### config.mk
export PLATFORM = asap7
export DESIGN_NAME = pythag_leg_solver
export DESIGN_NICKNAME = d
export VERILOG_FILES = /design/src/rtl/pythag_leg_solver.sv
export SDC_FILE = /design/constraint.sdc
export NUM_CORES = 1
export LEC_CHECK = 0
export BUFFER_PORTS_ARGS = -buffer_cell BUFx2_ASAP7_75t_R
export CORE_UTILIZATION = 45
export CORNER = TC
export DETAILED_ROUTE_END_ITERATION = 7
export HOLD_SLACK_MARGIN = 3.0
export PLACE_DENSITY = 0.66
export SYNTH_ARGS = -nofsm -noshare
export SYNTH_HDL_FRONTEND = slang
export SYNTH_SLANG_ARGS = --single-unit
### constraint.sdc
# times in ps, capacitances in fF
create_clock -name clk -period 3140 [get_ports clk]
set_input_delay 942 -clock clk [delete_from_list [all_inputs] [get_ports clk]]
set_output_delay 942 -clock clk [all_outputs]
set_load 2 [all_outputs]
### src/rtl/pythag_leg_solver.sv
// Recovers the missing leg Y = floor(sqrt(R^2 - X^2)) from hypotenuse R and leg X,
// one result bit per cycle using a restoring bit-serial square root.
module pythag_leg_solver (
    input  logic       clk,
    input  logic       rst_n,
    input  logic       start,
    input  logic [7:0] r_in,
    input  logic [7:0] x_in,
    output logic       busy,
    output logic       done,
    output logic [7:0] y_out,
    output logic       invalid
);

    localparam logic [1:0] ST_IDLE = 2'd0;
    localparam logic [1:0] ST_LOAD = 2'd1;
    localparam logic [1:0] ST_ITER = 2'd2;

    logic [1:0]  state_reg;
    logic [7:0]  r_reg;
    logic [7:0]  x_reg;
    logic [15:0] d_reg;
    logic [7:0]  root_reg;
    logic [2:0]  k_reg;
    logic        inv_reg;

    logic [15:0] r_sq;
    logic [15:0] x_sq;
    logic [16:0] diff;
    logic [7:0]  trial;
    logic [15:0] trial_sq;
    logic [7:0]  root_next;

    assign r_sq = {8'd0, r_reg} * {8'd0, r_reg};
    assign x_sq = {8'd0, x_reg} * {8'd0, x_reg};
    // Borrow out of the 17-bit difference means X > R.
    assign diff = {1'b0, r_sq} - {1'b0, x_sq};

    genvar gi;
    generate
        for (gi = 0; gi < 8; gi++) begin : g_trial
            assign trial[gi] = root_reg[gi] | (k_reg == 3'(gi));
        end
    endgenerate

    assign trial_sq  = {8'd0, trial} * {8'd0, trial};
    assign root_next = (trial_sq <= d_reg) ? trial : root_reg;

    always_ff @(posedge clk or negedge rst_n) begin
        if (!rst_n) begin
            state_reg <= ST_IDLE;
            r_reg     <= 8'd0;
            x_reg     <= 8'd0;
            d_reg     <= 16'd0;
            root_reg  <= 8'd0;
            k_reg     <= 3'd0;
            inv_reg   <= 1'b0;
            busy      <= 1'b0;
            done      <= 1'b0;
            y_out     <= 8'd0;
            invalid   <= 1'b0;
        end else begin
            done <= 1'b0;
            case (state_reg)
                ST_IDLE: begin
                    if (start) begin
                        r_reg     <= r_in;
                        x_reg     <= x_in;
                        busy      <= 1'b1;
                        state_reg <= ST_LOAD;
                    end
                end
                ST_LOAD: begin
                    inv_reg   <= diff[16];
                    d_reg     <= diff[16] ? 16'd0 : diff[15:0];
                    k_reg     <= 3'd7;
                    root_reg  <= 8'd0;
                    state_reg <= ST_ITER;
                end
                ST_ITER: begin
                    root_reg <= root_next;
                    k_reg    <= k_reg - 3'd1;
                    if (k_reg == 3'd0) begin
                        y_out     <= root_next;
                        invalid   <= inv_reg;
                        done      <= 1'b1;
                        busy      <= 1'b0;
                        state_reg <= ST_IDLE;
                    end
                end
                default: begin
                    busy      <= 1'b0;
                    state_reg <= ST_IDLE;
                end
            endcase
        end
    end

endmodule

==> flow_metrics.py <==
metrics = {
    "status": {
        "status": "finished clean",
    },
    "floorplan": {
        "die_w_um": 18.1,
        "rows": 59,
        "dieArea_um2": 327,
        "design.core.area_um2": 255,
        "ios": 30,
        "die_h_um": 18.1,
        "start_util": 0.456,
    },
    "clocking": {
        "clk_latency_ps": 65,
        "clkSlewWorstSetupHoldPaths_ps": 26,
        "cts_made_buffers": 9,
        "cts-hold-fix-buffers": 0,
        "clockRootBuffer": "BUFx4",
        "htreeDepth": 3,
        "cts_sinks": 57,
        "ctsLongestPathBuffers": 2,
        "cts_resized": 0,
        "cts_tree": "done",
        "postCtsSetupRepairBufs": 0,
    },
    "critical_path": {
        "cpMostUsedCell": "FAx1",
        "path_buf_inv": 6,
        "critPathRequiredTime_ps": 3187,
        "slowest_delay_ps": 121,
        "crit_path_top_delay_cell": "DFFASRHQNx1",
        "start_kind": "flip-flop",
        "cp_num_cells": 29,
        "path_class": "flip-flop to flip-flop",
        "critical_path.top_delay_family": "adder cells",
        "worst-path-max-fanout": 17,
        "crit_arrival_ps": 1162,
        "worstSetupEndpointType": "flip-flop",
        "ff2ff_path_depth": 29,
    },
    "finish": {
        "largest_reg_flops": 16,
        "fillers": 1343,
        "ff_latch_area_um2": 21.6,
        "multiInputGateArea_um2": 83.1,
        "antenna_cells": 0,
        "final_common_cell": "INVx1",
        "syn2layout_area_growth_pct": 4.95,
        "drive_gt1_frac": 0.357,
        "final_nets": 1069,
        "layout.cells.most_common_list": "INVx1, FAx1, XNOR2x2, AO21x1",
    },
    "worst_hold_path": {
        "hold_path_depth": 1,
        "min-delay-path-class": "flip-flop to flip-flop",
    },
    "timing": {
        "final.min_clock_period_ps": 1115,
        "setup_viol": 0,
        "relSlewSlack": 0.368,
        "worst_slew_pin_slew_ps": 202,
        "min_period_over_period": 0.355,
        "hold_violations": 0,
        "max_clock_freq_mhz": 897,
        "finClkSkew_ps": 5.51,
        "rsz0062_at_grt": "false",
        "drv_slew": 0,
        "finalSetupTns_ps": 0,
    },
    "global_route": {
        "grt_usage": 0.0764,
        "grt_first_pass_wirelength_um": 3360,
        "grt_pass1_vias": 7096,
        "grt_max_degree": 58,
        "grt-ovfl-total": 0,
    },
    "synth": {
        "synth.ff_latch_count": 57,
        "synthArstFlopShare": 1.00,
        "syn_area_um2": 117,
        "synth.top_cells.by_area": "DFFASRHQNx1, FAx1, XNOR2x2, INVx1, AO21x1",
        "ys_seq_area_frac": 0.185,
        "yosysWarnings": 1,
        "synth_ff_type": "DFFASRHQNx1",
        "synth_top_area_frac": 0.185,
        "netlist.top_cell.by_area": "DFFASRHQNx1",
        "syn_area_per_cell_um2": 0.125,
        "synth_cells": 932,
        "synth.distinct_cells": 49,
    },
    "route": {
        "wl_m3_um": 1010,
        "routedWlPerCell_um": 1.82,
        "routed_wirelength_um": 1990,
        "vias": 7677,
        "wl_m2_um": 811,
        "vias_per_cell": 7.01,
        "drtIter0Drc": 175,
        "drcViolationCount": 0,
        "ant_nets": 0,
        "dr.pass1.iters": 3,
        "wl_m4_um": 144,
    },
    "place": {
        "dp_hpwl_um": 1580,
        "port_buffers": 29,
        "place_congestion": 0.554,
    },
    "flow_run": {
        "drv_cap": 0,
    },
}
## final cells by class
cell class / instances / area share
multi-input combinational: 656 / 0.680
sequential: 57 / 0.177
inverter: 160 / 0.0576
tap: 118 / 0.0281
tie: 57 / 0.0204
timing repair buffer: 31 / 0.0187
clock inverter: 7 / 0.0112
clock buffer: 9 / 0.00751
## cell usage after synthesis, types with 4 or more instances
library cell and count:
AO31x2 13, BUFx6f 5, INVx1 157, OAI21x1 7, OR4x1 11, AO21x1 59, AO32x1 6, AND3x1 17
NAND2x1 32, AO22x1 5, DFFASRHQNx1 57, FAx1 78, XOR2x2 20, AOI21x1 10, XNOR2x2 66, OA211x2 17
OR3x1 25, OAI22x1 18, AND4x1 7, OA31x2 8, AO221x1 5, OA21x2 41, MAJx2 35, BUFx3 4
OR2x2 35, OA22x2 4, BUFx2 48, NOR2x1 57, AND2x2 48, OR5x1 6
## per-layer routing
layer	global-route usage	share of wire
M2	0.192	0.41
M3	0.151	0.51
M4	0.0160	0.072
M5	0.0136	0.014
M6	0	0
M7	0	0
## worst register-to-register path, delay by kind of cell (launching register included)
family | cells | stage delay, ps
simple gates | 2 | 129
buf+inv | 6 | 110
flops | 1 | 121
xor+xnor | 3 | 111
compound gates | 7 | 199
fa+ha+maj | 11 | 426
## path summary, 6_finish.rpt
kind | start | end | slack [ps]
max | r_reg[5] | inv_reg | 2025
min | d_reg[5] | d_reg[5] | 59
max reg2reg | r_reg[5] | inv_reg | 2025
min reg2reg | d_reg[5] | d_reg[5] | 59
max in group asynchronous | rst_n | d_reg[14] | 2178
min in group asynchronous | rst_n | y_out[4] | 916
## cell families (layout without fill, tap and decap cells)
family	after synthesis	in the layout	synth area share
other	1	57	0.000375
AOI/OAI and AO/OA	205	205	0.220
adders and majority gates	113	113	0.176
xor gates and xnor gates	87	87	0.120
and+or+nand+nor	251	251	0.198
DFF	57	57	0.185
buffers and inverters	218	207	0.101
## per-stage QoR
| step | hold slack, ps | util | std cells | instance area (um^2) | worst slack, ps |
|---|---|---|---|---|---|
| after global placement | 58.2 | 0.470 | 1079 | 120 | 2035 |
| after detailed placement | 58.6 | 0.470 | 1079 | 120 | 2025 |
| final | 59.0 | 0.479 | 1095 | 122 | 2025 |
| after CTS | 57.8 | 0.479 | 1095 | 122 | 2020 |
| after floorplan | 55.3 | - | 988 | 119 | 2061 |
| after global routing | 60.5 | 0.479 | 1095 | 122 | 1966 |
Power is not shown: default switching activity piles up to over one toggle a cycle in this logic, so the estimate is an artifact.
